$ cat config.mk
export PLATFORM = ihp-sg13g2
export DESIGN_NAME = uart_rx_fifo
export DESIGN_NICKNAME = d
export VERILOG_FILES = /design/src/rtl/uart_rx_fifo.sv
export SDC_FILE = /design/constraint.sdc
export NUM_CORES = 1
export LEC_CHECK = 0
export ABC_AREA = 1
export BUFFER_PORTS_ARGS = -buffer_cell sg13g2_buf_2
export CAP_MARGIN = 5
export CORE_ASPECT_RATIO = 0.5
export CORE_MARGIN = 20
export CORE_UTILIZATION = 58
export DETAILED_ROUTE_END_ITERATION = 6
export GPL_TIMING_DRIVEN = 0
export PLACE_DENSITY = 0.89
export SLEW_MARGIN = 5
export SYNTH_ARGS = -nofsm -noshare
export SYNTH_HDL_FRONTEND = slang
export SYNTH_SLANG_ARGS = --single-unit
$ cat constraint.sdc
create_clock -name clk -period 1.6 [get_ports clk]
set_input_delay 0.24 -clock clk [delete_from_list [all_inputs] [get_ports clk]]
set_output_delay 0.24 -clock clk [all_outputs]
set_load 0.05 [all_outputs]
$ cat src/rtl/uart_rx_fifo.sv
// uart_rx_fifo -- oversampled UART receiver with a small first-word
// fall-through receive FIFO.
//
// Frame format is fixed at elaboration: DATA_BITS data bits (LSB first),
// optional odd/even parity, and STOP_BITS stop bits. Each bit is recovered by
// a three-sample majority vote around mid-bit. Every frame is stored with its
// own parity and framing error flags.
//
// Ports
//   clk           system clock, rising edge
//   rst           synchronous active-high reset
//   i_rx_data     asynchronous serial line, idle high
//   o_rx_data     FIFO head data, LSB = first bit received
//   o_rx_valid    FIFO non-empty; head fields valid
//   i_rx_ready    consumer accepts the head while o_rx_valid is high
//   o_parity_err  head frame's parity bit mismatched
//   o_frame_err   head frame had a low vote at a stop-bit position
//   o_overrun     one-cycle pulse: a completed frame was dropped, FIFO full
`timescale 1ns/1ps
module uart_rx_fifo #(
  parameter int CLK_RATE   = 100_000_000,
  parameter int BAUD_RATE  = 9600,
  parameter int OVERSAMPLE = 16,
  parameter int DATA_BITS  = 8,
  parameter int PARITY     = 0,
  parameter int STOP_BITS  = 1,
  parameter int FIFO_DEPTH = 4
) (
  input  logic                 clk,
  input  logic                 rst,
  input  logic                 i_rx_data,
  output logic [DATA_BITS-1:0] o_rx_data,
  output logic                 o_rx_valid,
  input  logic                 i_rx_ready,
  output logic                 o_parity_err,
  output logic                 o_frame_err,
  output logic                 o_overrun
);

  localparam int DIV     = CLK_RATE / (BAUD_RATE * OVERSAMPLE);
  localparam int DIV_W   = (DIV > 1) ? $clog2(DIV) : 1;
  localparam int SC_W    = $clog2(OVERSAMPLE);
  localparam int PTR_W   = $clog2(FIFO_DEPTH);
  localparam int CNT_W   = PTR_W + 1;
  localparam int ENTRY_W = DATA_BITS + 2;

  typedef enum logic [2:0] {S_IDLE, S_START, S_DATA, S_PARITY, S_STOP} state_t;

  state_t               state, state_next;
  logic                 rx_meta, rxs, rxs_prev;
  logic [DIV_W-1:0]     div_cnt;
  logic [SC_W-1:0]      sc;
  logic [1:0]           votes;
  logic [3:0]           bit_cnt;
  logic                 stop_cnt;
  logic [DATA_BITS-1:0] shreg;
  logic                 perr, ferr;

  logic fall, tick, decide, bit_end, voted, last_data, last_stop, push, par_exp;
  logic [ENTRY_W-1:0] entry;

  // Synchronizer plus one extra stage for falling-edge detection. All three
  // reset high so that reset never fabricates a start edge.
  // NOTE: sequential state uses non-blocking assignments so every flop samples
  // values from before the edge, independent of block ordering.
  always_ff @(posedge clk) begin
    if (rst) begin
      rx_meta  <= 1'b1;
      rxs      <= 1'b1;
      rxs_prev <= 1'b1;
    end else begin
      rx_meta  <= i_rx_data;
      rxs      <= rx_meta;
      rxs_prev <= rxs;
    end
  end

  assign fall      = rxs_prev & ~rxs;
  assign tick      = (state != S_IDLE) && (div_cnt == DIV_W'(DIV - 1));
  assign decide    = tick && (sc == SC_W'(OVERSAMPLE / 2 + 1));
  assign bit_end   = tick && (sc == SC_W'(OVERSAMPLE - 1));
  // Third sample is taken live at the decision tick.
  assign voted     = (votes[0] & votes[1]) | (votes[0] & rxs) | (votes[1] & rxs);
  assign last_data = (bit_cnt == 4'(DATA_BITS - 1));
  assign last_stop = (stop_cnt == 1'(STOP_BITS - 1));
  // Frame completes at the final stop-bit decision, not at its end, so a
  // back-to-back start edge is never missed.
  assign push      = (state == S_STOP) && decide && last_stop;
  assign par_exp   = (PARITY == 1) ? ~^shreg : ^shreg;
  // The current stop vote is folded in here because ferr only updates after
  // this edge.
  assign entry     = {shreg, perr, ferr | ~voted};

  always_ff @(posedge clk) begin
    if (rst) state <= S_IDLE;
    else     state <= state_next;
  end

  // NOTE: next-state is defaulted before the case so no path leaves it
  // unassigned, which would infer a latch.
  always_comb begin
    state_next = state;
    case (state)
      S_IDLE:   if (fall) state_next = S_START;
      S_START:  if (decide && voted) state_next = S_IDLE;
                else if (bit_end)    state_next = S_DATA;
      S_DATA:   if (bit_end && last_data)
                  state_next = (PARITY != 0) ? S_PARITY : S_STOP;
      S_PARITY: if (bit_end) state_next = S_STOP;
      S_STOP:   if (push) state_next = S_IDLE;
      default:  state_next = S_IDLE;
    endcase
  end

  // Bit-timing and frame datapath. Counters are held at zero in IDLE so the
  // tick phase restarts from each start edge.
  always_ff @(posedge clk) begin
    if (rst) begin
      div_cnt  <= '0;
      sc       <= '0;
      votes    <= '0;
      bit_cnt  <= '0;
      stop_cnt <= 1'b0;
      shreg    <= '0;
      perr     <= 1'b0;
      ferr     <= 1'b0;
    end else if (state == S_IDLE) begin
      div_cnt  <= '0;
      sc       <= '0;
      bit_cnt  <= '0;
      stop_cnt <= 1'b0;
      perr     <= 1'b0;
      ferr     <= 1'b0;
    end else begin
      div_cnt <= tick ? '0 : div_cnt + 1'b1;
      if (tick) begin
        sc <= (sc == SC_W'(OVERSAMPLE - 1)) ? '0 : sc + 1'b1;
        if (sc == SC_W'(OVERSAMPLE / 2 - 1)) votes[0] <= rxs;
        if (sc == SC_W'(OVERSAMPLE / 2))     votes[1] <= rxs;
      end
      if (decide) begin
        case (state)
          S_DATA:   shreg <= {voted, shreg[DATA_BITS-1:1]};
          S_PARITY: perr  <= (voted != par_exp);
          S_STOP:   if (!voted) ferr <= 1'b1;
          default:  ;
        endcase
      end
      if (bit_end) begin
        if (state == S_DATA) bit_cnt  <= bit_cnt + 1'b1;
        if (state == S_STOP) stop_cnt <= stop_cnt + 1'b1;
      end
    end
  end

  // Receive FIFO: registered storage read through a mux, so a push is
  // visible at the head on the following cycle.
  logic [ENTRY_W-1:0] mem [FIFO_DEPTH];
  logic [PTR_W-1:0]   wr_ptr, rd_ptr;
  logic [CNT_W-1:0]   count;
  logic               full, pop, wr_en;
  logic [ENTRY_W-1:0] head;

  assign full       = (count == CNT_W'(FIFO_DEPTH));
  assign o_rx_valid = (count != '0);
  assign pop        = o_rx_valid && i_rx_ready;
  // A push while full is only accepted when a pop frees a slot on the same edge.
  assign wr_en      = push && (!full || pop);

  // NOTE: storage is not reset; the head fields are masked while empty so they
  // read 0 after reset and never expose uninitialised entries.
  always_ff @(posedge clk) begin
    if (wr_en) mem[wr_ptr] <= entry;
  end

  always_ff @(posedge clk) begin
    if (rst) begin
      wr_ptr    <= '0;
      rd_ptr    <= '0;
      count     <= '0;
      o_overrun <= 1'b0;
    end else begin
      if (wr_en) wr_ptr <= wr_ptr + 1'b1;
      if (pop)   rd_ptr <= rd_ptr + 1'b1;
      case ({wr_en, pop})
        2'b10:   count <= count + 1'b1;
        2'b01:   count <= count - 1'b1;
        default: count <= count;
      endcase
      o_overrun <= push && !wr_en;
    end
  end

  assign head         = mem[rd_ptr];
  assign o_rx_data    = o_rx_valid ? head[ENTRY_W-1:2] : '0;
  assign o_parity_err = o_rx_valid & head[1];
  assign o_frame_err  = o_rx_valid & head[0];

endmodule

# Yosys cells after proc, flatten, opt, wreduce, memory -nomap -nowiden
# Memories as Yosys holds them, arrays and structs flattened. A register that Yosys moved wholly into a read port is not among the register bits.
# Index checks and enable logic that the tools add are counted.
# totals
register_bits	45
mem_bits_rw	40
out_inout_bits	12
word_cells	100
mem_count	1
# memory_table
name	depth	word_bits	rd	rd_ports_with_merged_regs	wr	line	source
mem	4	10	1	1	1	158	logic [ENTRY_W-1:0] mem [FIFO_DEPTH];
# op_classes
addsub	8
n_eq_ne	19
n_mux	14
n_bitwise	13
n_reduce_logical	28
# ops
cell	count
3-bit two-way mux	6
3-bit case mux with 5 select lines	1
4-bit == test (second input constant)	3
3-bit AND reduction	4
10-bit by 1-bit adder with 10-bit output (second input constant)	1
10-bit == test (second input constant)	1
1-bit logical AND	10
4-bit by 1-bit adder with 4-bit output (second input constant)	2
4-bit by 3-bit == test with 1-bit output (second input constant)	2
8-bit two-way mux	1
2-bit inequality test (second input constant)	4
8-bit parity	1
1-bit bitwise AND	6
3-bit by 2-bit == test with 1-bit output (second input constant)	2
3-bit == test (second input constant)	2
3-bit case mux with 2 select lines	1
2-bit AND reduction	3
3-bit nonzero test	2
5-bit AND reduction	1
2-bit by 1-bit adder with 2-bit output (second input constant)	2
2-bit two-way mux	2
4-bit two-way mux	1
1-bit NOT	4
3-bit by 1-bit adder with 3-bit output (second input constant)	1
other kinds (15)	19

# Depth between registers and ports, before layout
# Gate-level depths: netlist of run 1.
# logic_depth
depth_word	8
ltp_mapped	14

# Worst setup path before layout of run 1
# No wires, ideal clock.
# synth_timing
path_type	flip-flop to flip-flop
from	reg sc[3]
to	mem mem[3][0] (netlist bit)
setup_time_ns	0.126
t_arrival_ns	1.165
required_ns	1.474
slack_ns	0.310
path_stages_with_launch	11
path_buffers	1
synth_period_minus_slack_ns	1.290
path_cell_list	dfrbpq_1 > nand2_1 > nor2_2 > nand4_1 > nor3_2 > nand2_2 > nor2_2 > nand2_2 > buf_2 > nand2_1 > o21ai_1
# synth_via
elab_chain_len	7
# synth_lines
element	line	source
start, declared	52	logic [SC_W-1:0] sc;
start signal, assigned	137	sc <= (sc == SC_W'(OVERSAMPLE - 1)) ? '0 : sc + 1'b1;
4-bit == test	80	assign decide = tick && (sc == SC_W'(OVERSAMPLE / 2 + 1));
1-bit logical AND	80	
1-bit logical AND (2 in a row)	88	assign push = (state == S_STOP) && decide && last_stop;
1-bit logical AND	168	assign wr_en = push && (!full || pop);
1-bit two-way mux	173	if (wr_en) mem[wr_ptr] <= entry;
1-bit two-way mux (not written as such)	173	
end, declared	158	
# Every way passes these cells.

# Final worst setup path of run 1
# layout_timing
from	reg sc[3]
to	mem mem[3][4] (netlist bit)
# The elaborated chain is that of the path after synthesis.

==> out/qor.txt, run 1 <==
Crit end category: flop
Top cell type's share of synthesized area: 55.9%
Vias in the first global route: 3,573
Die H: 121 um
Max-Cap Viols: 0
Remaining Overflow, GRT: 0
R2r endpoint: mem[3][4]
Drt initial violations: 319
Hpwl dp: 9860 um
PwrDens: 645 nW/um2
Combinational fraction of design power: 13.5%
DRT Pass-1 Iters: 5
TritonCTS clock tree: built
Placed standard-cell area: 8520 um2
IO buf count: 15
FF-to-FF setup slack: -0.02 ns
Die Area: 24,500 um2
Synth Area per Inst: 15.5 um2
Total Wirelength: 15,600 um
Failing checks: fanout limit, setup timing
Fin area: 9530 um2
Layout net count: 647
Global-route usage over all layers: 8.12%
Crit path DAT: 1.76 ns
Vias: 3,899
CP max stage cell: dfrbpq_1
Routed vias/inst: 6.00
Drt wl/cell: 24.1 um
Fin Hold WS: 0.111 ns
Synth Warn #: 1
Cts hold-fix bufs: 0
Hold Vio Cnt, Final: 0
Psw: 0.00133 W
CTS root buf: buf_8
Placer congestion estimate: 0.497
Fmax: 617 MHz
WHS Path Cells: 2
Distinct cells, synth: 26
Setup WS post-layout: -0.0201 ns
Ant. Diodes: 0
First-pass GRT wire length: 22,700 um
Setup violations, final: 3
Worst-path clk slew: 0.03 ns
CP most frequent cell: nand2_2
Max-fanout violation count: 1
Pin count of the biggest net entering global routing: 17
Slew @ Worst Pin: 0.288 ns
Clk Latency, worst-skew pair: 0.30 ns
Min-delay src: rst
Pins Over Slew Limit: 0
Startpoint Class: flop
Dominant cell type by area after synthesis: dfrbpq_1
Seq/Total Area, Yosys: 55.9%
Placed cell count: 612
CTS Buffer Depth: 2
Worst relative slew slack: 88.5%
Pint: 0.00482 W
Worst Hold End: count[0]
Sw frac: 21.6%
Register bit total from synthesis: 87
Crit Reg-Reg Startpoint: sc[3]
Clock share of power: 36.0%
Top cells by count, synth: dfrbpq_1 (87), nand2_1 (73), o21ai_1 (62), inv_1 (59)
Core box area: 12,200 um2
Initial antenna violation count: 0
Initial core utilization: 62.3%
CTS Buf Count: 17
Tmin final: 1.62 ns
Status: finished with violations
Primary FF master, synth: dfrbpq_1
Horiz. Die Dim: 202 um
Post-route insts no fill: 650
Final worst-path cycle share: 101%
Tapcells inserted: 0
CP max stage delay: 0.24 ns
H-tree levels: 4
Flop pwr share: 50.5%
WS Path Type: reg -> reg
DRC viols: 0
Final TNS setup: -0.0357 ns
Depth of the most critical reg-to-reg path: 11
Leakage: 241 nW
Synthesized instance count: 492
Main area contributors after synthesis: dfrbpq_1 (56%), o21ai_1 (7.4%), nand2_1 (6.9%)
Most numerous cell in the Yosys netlist: dfrbpq_1
Num ports: 16
Antenna Nets Post-Route: 0
Cell Area, Synth: 7620 um2
Layout fillers: 434
Crit path required time: 1.74 ns
Max IR drop VDD: 6840 uV
Worst-path maximum fanout: 8
Clock Sink Count: 87
Share of layout cells above drive strength 1: 12.5%
DP Worst Slack: -0.208 ns
Cells along the critical path: nand2_2 -> nor2_2 -> nand4_1 -> buf_2 -> nor3_2 -> nand2_2 -> nor2_2 -> nand2_2 -> buf_4 -> buf_4 -> o21ai_1
Clk_skew: 0.00875 ns
Worst min path class: in -> reg
Rows: 20
Area grow syn2layout: 25.1%
worst max path at each step:
stage                             end       start  slack (ns)
after floorplan             mem[3][0]       sc[3]        0.31
after global placement      mem[2][0]  div_cnt[7]        0.02
after detailed placement    mem[0][0]  div_cnt[7]       -0.21
after CTS                 o_frame_err        flop       0.008
after global routing        mem[2][1]       sc[3]       -0.11
final                       mem[3][4]       sc[3]       -0.02
sequential cells by signal (all words and copies together), names as in the netlist, 3 cells and up, named ones only:
register  count
shreg         8
count         3
bit_cnt       4
sc            4
mem          40
state         3
div_cnt      10
layout make-up:
| type | instances | area, um2 | share of cell area, % |
|---|---|---|---|
| Sequential cell | 87 | 4270 | 44.7 |
| Clock buffer | 17 | 749 | 7.86 |
| Timing Repair Buffer | 46 | 450 | 4.72 |
| Multi-Input combinational cell | 325 | 2880 | 30.2 |
| Inverter | 61 | 339 | 3.56 |
| Clock inverter | 9 | 49.0 | 0.514 |
| Tie cell | 87 | 631 | 6.62 |
| Buffer | 18 | 172 | 1.81 |
power by group through the flow:
stage	Sequential, W	Combinational (W)	Clock [W]
2_1_floorplan	0.00311	0.000547	0
3_3_place_gp	0.00312	0.000703	0
3_5_place_dp	0.00313	0.000765	0
4_1_cts	0.00310	0.000781	0.00223
5_1_grt	0.00311	0.000907	0.00231
6_report	0.00311	0.000832	0.00221
critical path, delay by kind of cell (launching register included):
kind	cells	cell delay, ns
flops	1	0.24
compound gates	1	0.16
buf+inv	3	0.33
simple gates	7	0.73
cells in the final DEF, fill, tap and decap left out, types with 22 or more instances in the layout:
cell      synthesis  routed
nor3_1           23      23
nor2_1           42      38
a21oi_1          42      41
buf_2             3      22
nand2_1          73      71
tiehi             1      87
inv_1            59      66
buf_1            10      27
dfrbpq_1         87      85
nand2b_1         27      27
o21ai_1          62      62
what timing repair did:
action	CTS	global route
setup endpoints to repair	50	54
hold endpoints to repair	0	0
gates resized for setup	11	25
setup buffers	3	9
pin swaps	2	6
routing by layer:
metal   GRT usage [%]  routed length, um  up-vias
Metal3           12.0               6190      239
Metal4          0.286               1440       17
Metal5              0                 98        -
Metal2           21.7               7910     1757
Metal1              -                  -     1886
kinds of logic (layout without fill, tap and decap cells):
family	count (synthesis)	count (layout)	share of synthesized area, %
buffers and inverters	79	151	6.66
other	1	87	0.0952
DFF	87	87	55.9
AOI/OAI and AO/OA	106	106	12.7
and+or+nand+nor	209	209	22.8
xor gates and xnor gates	10	10	1.90
stage by stage:
step           power, W  utilization, %
2_1_floorplan   0.00366               -
3_3_place_gp    0.00382            68.6
3_5_place_dp    0.00389            69.7
4_1_cts         0.00611            76.6
5_1_grt         0.00633            78.0
6_report        0.00615            78.0
Note: power is estimated with default switching activity, not from simulation.
==> inputs of run 2 (changes only) <==
--- a/config.mk
+++ b/config.mk
@@ -5,7 +5,7 @@
 export SDC_FILE = /design/constraint.sdc
 export NUM_CORES = 1
 export LEC_CHECK = 0
-export ABC_AREA = 1
+export ABC_AREA = 0
 export BUFFER_PORTS_ARGS = -buffer_cell sg13g2_buf_2
 export CAP_MARGIN = 5
 export CORE_ASPECT_RATIO = 0.5
@@ -13,7 +13,7 @@
 export CORE_UTILIZATION = 58
 export DETAILED_ROUTE_END_ITERATION = 6
 export GPL_TIMING_DRIVEN = 0
-export PLACE_DENSITY = 0.89
+export PLACE_DENSITY = 0.88
 export SLEW_MARGIN = 5
 export SYNTH_ARGS = -nofsm -noshare
 export SYNTH_HDL_FRONTEND = slang
==> out/qor.txt, run 2 <==
Startpoint Class: flop
Flop pwr share: 56.3%
Synth Area per Inst: 19.7 um2
Register bit total from synthesis: 87
Clock share of power: 41.6%
Regs by FF count: mem (40), div_cnt (10), shreg (8)
Largest register by flop count: mem
Slew @ Worst Pin: 0.331 ns
Horiz. Die Dim: 204 um
CP top delay family: simple AND/OR/NAND/NOR gates
Clk Latency, worst-skew pair: 0.30 ns
Area grow syn2layout: 23.0%
IO buf count: 13
Global-route usage over all layers: 7.05%
Fmax: 646 MHz
Tmin final: 1.55 ns
Synth Warn #: 1
Psw: 0.000764 W
Max IR drop VDD: 4920 uV
Most frequent cells in the layout: tiehi (87), dfrbpq_1 (86), buf_1 (44)
DRT Pass-1 Iters: 4
First-pass GRT wire length: 20,200 um
Failing checks: fanout limit
Die H: 122 um
Total Wirelength: 12,600 um
Drt wl/cell: 23.0 um
DRC viols: 0
Status: finished with violations
Vias: 3,102
Ant. Diodes: 0
Power Total: 0.00526 W
Main area contributors after synthesis: dfrbpq_1 (54%), mux2_1 (8.8%), mux4_1 (4.9%)
Crit end category: flop
Max-fanout violation count: 1
Antenna Nets Post-Route: 0
Initial core utilization: 60.1%
Vias in the first global route: 3,196
Crit path DAT: 1.72 ns
Max-Cap Viols: 0
Setup violations, final: 0
WS Path Type: reg -> reg
Core box area: 13,000 um2
PwrDens: 546 nW/um2
Routed vias/inst: 5.65
Crit path required time: 1.78 ns
CTS Buffer Depth: 2
Leakage: 281 nW
Pins Over Slew Limit: 0
Pint: 0.00450 W
Initial antenna violation count: 0
Pin count of the biggest net entering global routing: 17
Dominant cell type by area after synthesis: dfrbpq_1
Number of flip-flops in the largest register: 40
Die Area: 25,000 um2
Worst min path class: in -> reg
Top cells by count, synth: dfrbpq_1 (87), mux2_1 (38), nor2_1 (37), nand2_1 (34), buf_1 (29)
Worst-path maximum fanout: 8
Rows: 21
Num ports: 16
Worst-path clk slew: 0.03 ns
Metal3 WL: 4890 um
Clock Sink Count: 87
Synthesized instance count: 398
Distinct cells, synth: 32
Primary FF master, synth: dfrbpq_1
Drt initial violations: 132
Clk_skew: 0.0123 ns
CP bufs+invs: 4
Cts hold-fix bufs: 0
Commonest non-fill, non-tap cell in the layout: tiehi
Hold Vio Cnt, Final: 0
CTS Buf Count: 17
CP max stage cell: dfrbpq_1
WL Metal2: 7400 um
Layout net count: 546
Final worst-path cycle share: 96.7%
TritonCTS clock tree: built
Layout fillers: 507
CTS root buf: buf_8
Top cell type's share of synthesized area: 54.4%
CP max stage delay: 0.24 ns
Most numerous cell in the Yosys netlist: dfrbpq_1
Share of layout cells above drive strength 1: 10.4%
CP most frequent cell: buf_4
H-tree levels: 4
Cell Area, Synth: 7830 um2
Final Util: 73.9%
Hpwl dp: 8720 um
Highest metal used: Metal4
Seq/Total Area, Yosys: 54.4%
Cells along the critical path: nor2_2 -> and4_1 -> and4_1 -> buf_8 -> buf_4 -> nand4_1 -> buf_4 -> buf_4 -> mux2_1
Routed wl Metal4: 352 um
Sw frac: 14.5%
Remaining Overflow, GRT: 0
Placer congestion estimate: 0.459
Combinational fraction of design power: 2.1%
Worst relative slew slack: 86.8%
Tapcells inserted: 0
==> run 2: changes by cell type after synthesis, moves of 7 or more <==
cell,change
xnor2_1,+16
nand4_1,+8
mux2_1,+38
o21ai_1,-54
nor3_1,-14
nand3_1,-8
inv_1,-47
buf_1,+19
nand2b_1,-20
nor2b_1,+7
nand2_1,-39
a21oi_1,-24
or2_1,+8
mux4_1,+10
==> run 2: path summary, 6_finish.rpt <==
check / from / to / slack [ns] / cells past startpoint
setup / recovery: state[1] / mem[1][2] / 0.05 / 9
hold / removal: i_rx_data / rx_meta / 0.12 / 2
setup reg to reg: state[1] / mem[1][2] / 0.05 / 9
hold reg to reg: rx_meta / rxs / 0.28 / 1
==> run 2: stage by stage <==
stage               setup TNS (ns)  hold slack (ns)  worst slack [ns]  instance area, um2  instances
floorplan                        0            0.262             0.265                8460        484
global route                -0.180            0.106           -0.0439                9640        549
finish                           0            0.118            0.0525                9640        549
detailed placement           -8.77            0.272            -0.315                8680        511
CTS                              0            0.105           0.00125                9570        543
global placement                 0            0.270             0.111                8570        497
==> run 2: cells by family after synthesis <==
family | synth area share (%)
and+or+nand+nor | 17.8
muxes | 13.7
other | 0.0927
AOI/OAI and AO/OA | 3.52
DFF | 54.4
xor gates and xnor gates | 5.56
buffers and inverters | 4.98
==> run 2: what timing repair did <==
item / in CTS / in global routing
endpoints found under the setup margin: 46 / 47
endpoints found under the hold margin: 0 / 0
pin swaps: 7 / 3
gates resized for setup: 14 / 7
gates cloned: 0 / 0
setup buffers: 6 / 7
==> run 2: worst register-to-register path, delay by kind of cell, from the launching register on <==
| kind | cells | stage delay, ns |
|---|---|---|
| flops | 1 | 0.24 |
| buf+inv | 4 | 0.43 |
| mux | 1 | 0.14 |
| simple gates | 4 | 0.61 |
==> run 2: cell type report <==
type	instances	area, um2	area share (%)
sequential	87	4260	44.2
tie	87	631	6.55
timing repair buffer	40	376	3.90
multi-input combinational	261	3180	33.0
clock inverter	9	49.0	0.508
inverter	12	65.3	0.678
clock buffer	17	749	7.78
buffer	36	318	3.30
==> run 2: power groups by stage <==
stage                     combinational [W]  clock [W]  sequential, W
after floorplan                   0.0000810          0        0.00299
final                              0.000110    0.00219        0.00296
after global placement            0.0000960          0        0.00299
after CTS                          0.000103    0.00221        0.00296
after detailed placement           0.000103          0        0.00299
after global routing               0.000126    0.00229        0.00296
==> run 2: routing by layer <==
| layer | GRT usage (%) | up-vias |
|---|---|---|
| Metal5 | 0 | - |
| Metal4 | 0 | 0 |
| Metal1 | - | 1645 |
| Metal3 | 9.82 | 79 |
| Metal2 | 19.9 | 1378 |
==> inputs of run 3 (changes only) <==
==> constraint.sdc (replaced) <==
create_clock -name clk -period 1.6 [get_ports clk]
set_input_delay 0.24 -clock clk [delete_from_list [all_inputs] [get_ports clk]]
set_output_delay 0.24 -clock clk [all_outputs]
set_load 0.1 [all_outputs]
==> out/qor.txt, run 3 (synthesized netlist as in run 2, its figures left out) <==
First-pass GRT wire length: 22,000 um
CP bufs+invs: 6
Hold Vio Cnt, Final: 0
Max-Cap Viols: 0
H-tree levels: 4
Min-delay src: i_rx_data
DRT Pass-1 Iters: 5
PwrDens: 538 nW/um2
DRC viols: 0
Crit path from: state[0]
Rows: 21
Final Util: 75.4%
Fin area: 9820 um2
Die Area: 25,000 um2
Leakage: 279 nW
FF-to-FF setup slack: 0.001 ns
Num ports: 16
Status: finished with violations
WP depth: 11
Layout net count: 556
CP most frequent cell: buf_1
Share of layout cells above drive strength 1: 13.2%
Global-route usage over all layers: 7.85%
Crit path DAT: 1.78 ns
CTS Buffer Depth: 2
Die H: 122 um
CP top delay family: simple AND/OR/NAND/NOR gates
Worst min path class: in -> reg
Area grow syn2layout: 25.4%
CP max stage cell: dfrbpq_1
WS Path Type: reg -> reg
Total Wirelength: 15,000 um
CTS Buf Count: 17
Crit Reg-Reg Startpoint: state[0]
Crit path required time: 1.78 ns
Final worst-path cycle share: 99.9%
Core box area: 13,000 um2
Cells along the critical path: nor2_2 -> and4_1 -> and4_1 -> buf_8 -> buf_4 -> nand4_1 -> buf_1 -> buf_1 -> buf_1 -> buf_1 -> mux2_1
Worst-path maximum fanout: 8
Max-fanout violation count: 1
Clk_skew: 0.00866 ns
Pins Over Slew Limit: 0
CP max stage delay: 0.23 ns
Post-route insts no fill: 559
Pin count of the biggest net entering global routing: 17
Tmin final: 1.60 ns
Regs by FF count: mem (40), div_cnt (10), shreg (8)
Crit end category: flop
Placed cell count: 511
Largest register by flop count: mem
Worst Setup EP: mem[0][9]
Startpoint Class: flop
Horiz. Die Dim: 204 um
Slew @ Worst Pin: 0.370 ns
Max IR drop VDD: 12,300 uV
Routed vias/inst: 6.04
Number of flip-flops in the largest register: 40
CTS root buf: buf_8
R2r endpoint: mem[0][9]
Depth of the most critical reg-to-reg path: 11
Drt initial violations: 211
Vias in the first global route: 3,298
Clk Latency, worst-skew pair: 0.29 ns
Hpwl dp: 9080 um
Vias: 3,377
Clock Sink Count: 87
Remaining Overflow, GRT: 0
TritonCTS clock tree: built
Worst-path clk slew: 0.03 ns
Initial core utilization: 60.1%
Fmax: 625 MHz
Worst relative slew slack: 85.3%
Ant. Diodes: 0
Layout fillers: 478
Commonest non-fill, non-tap cell in the layout: tiehi
Antenna Nets Post-Route: 0
Most frequent cells in the layout: tiehi (87), dfrbpq_1 (82), buf_1 (52)
Cts hold-fix bufs: 0
Placer congestion estimate: 0.465
Tapcells inserted: 0
IO buf count: 13
Drt wl/cell: 26.8 um
Placed standard-cell area: 8710 um2
Setup violations, final: 0
Initial antenna violation count: 0
Failing checks: fanout limit
-- run 3: worst min path at each step --
| stage | endpoint | slack [ns] | depth (start not counted) |
|---|---|---|---|
| after detailed placement | rxs | 0.27 | 1 |
| after global placement | rxs | 0.27 | 1 |
| after floorplan | mem[1][0] | 0.26 | 2 |
| final | rx_meta | 0.11 | 2 |
| after CTS | rx_meta | 0.10 | 2 |
| after global routing | rx_meta | 0.1 | 2 |
-- run 3: repair_timing --
action	4_1_cts	5_1_grt
pin swaps	8	4
endpoints found under the setup margin	52	51
cloned	0	0
setup buffers	12	12
hold endpoints to repair	0	0
resized for setup	25	11
-- run 3: stage by stage --
step | TNS (ns) | setup WS (ns) | hold WS, ns | power, W
after floorplan | 0 | 0.251 | 0.262 | 0.00307
final | 0 | 0.00123 | 0.114 | 0.00529
after CTS | 0 | 0.00405 | 0.103 | 0.00529
after global placement | 0 | 0.0761 | 0.268 | 0.00309
after global routing | -0.106 | -0.0560 | 0.0995 | 0.00540
after detailed placement | -9.95 | -0.349 | 0.273 | 0.00309
-- run 3: where the power goes --
part	internal, W	switching [W]
sequential	0.00295	0.00000972
clock	0.00151	0.000699
combinational	0.0000326	0.0000818
-- run 3: worst register-to-register path: stages, from the launching register on --
cell and delay [ns]:
dfrbpq_1 0.23, nor2_2 0.09, and4_1 0.17, and4_1 0.18, buf_8 0.08, buf_4 0.11, nand4_1 0.18, buf_1 0.12
buf_1 0.07, buf_1 0.06, buf_1 0.07, mux2_1 0.13
-- run 3: metal layers --
metal	routed length, um	part of all wire (%)	vias to the layer above	GRT usage, %
Metal4	1110	7.4	4	0.0753
Metal3	5760	38	157	10.8
Metal1	-	-	1661	-
Metal2	8070	54	1555	22.2
Metal5	44	0.29	-	0
-- run 3: area by class of cell --
cell class                 instances  area (um2)  area share, %
multi-input combinational        261        3220           32.8
tie                               87         631           6.43
clock inverter                     9        49.0          0.499
inverter                          12        65.3          0.665
clock buffer                      17         749           7.63
buffer                            36         318           3.23
sequential                        87        4270           43.5
timing repair buffer              50         515           5.25
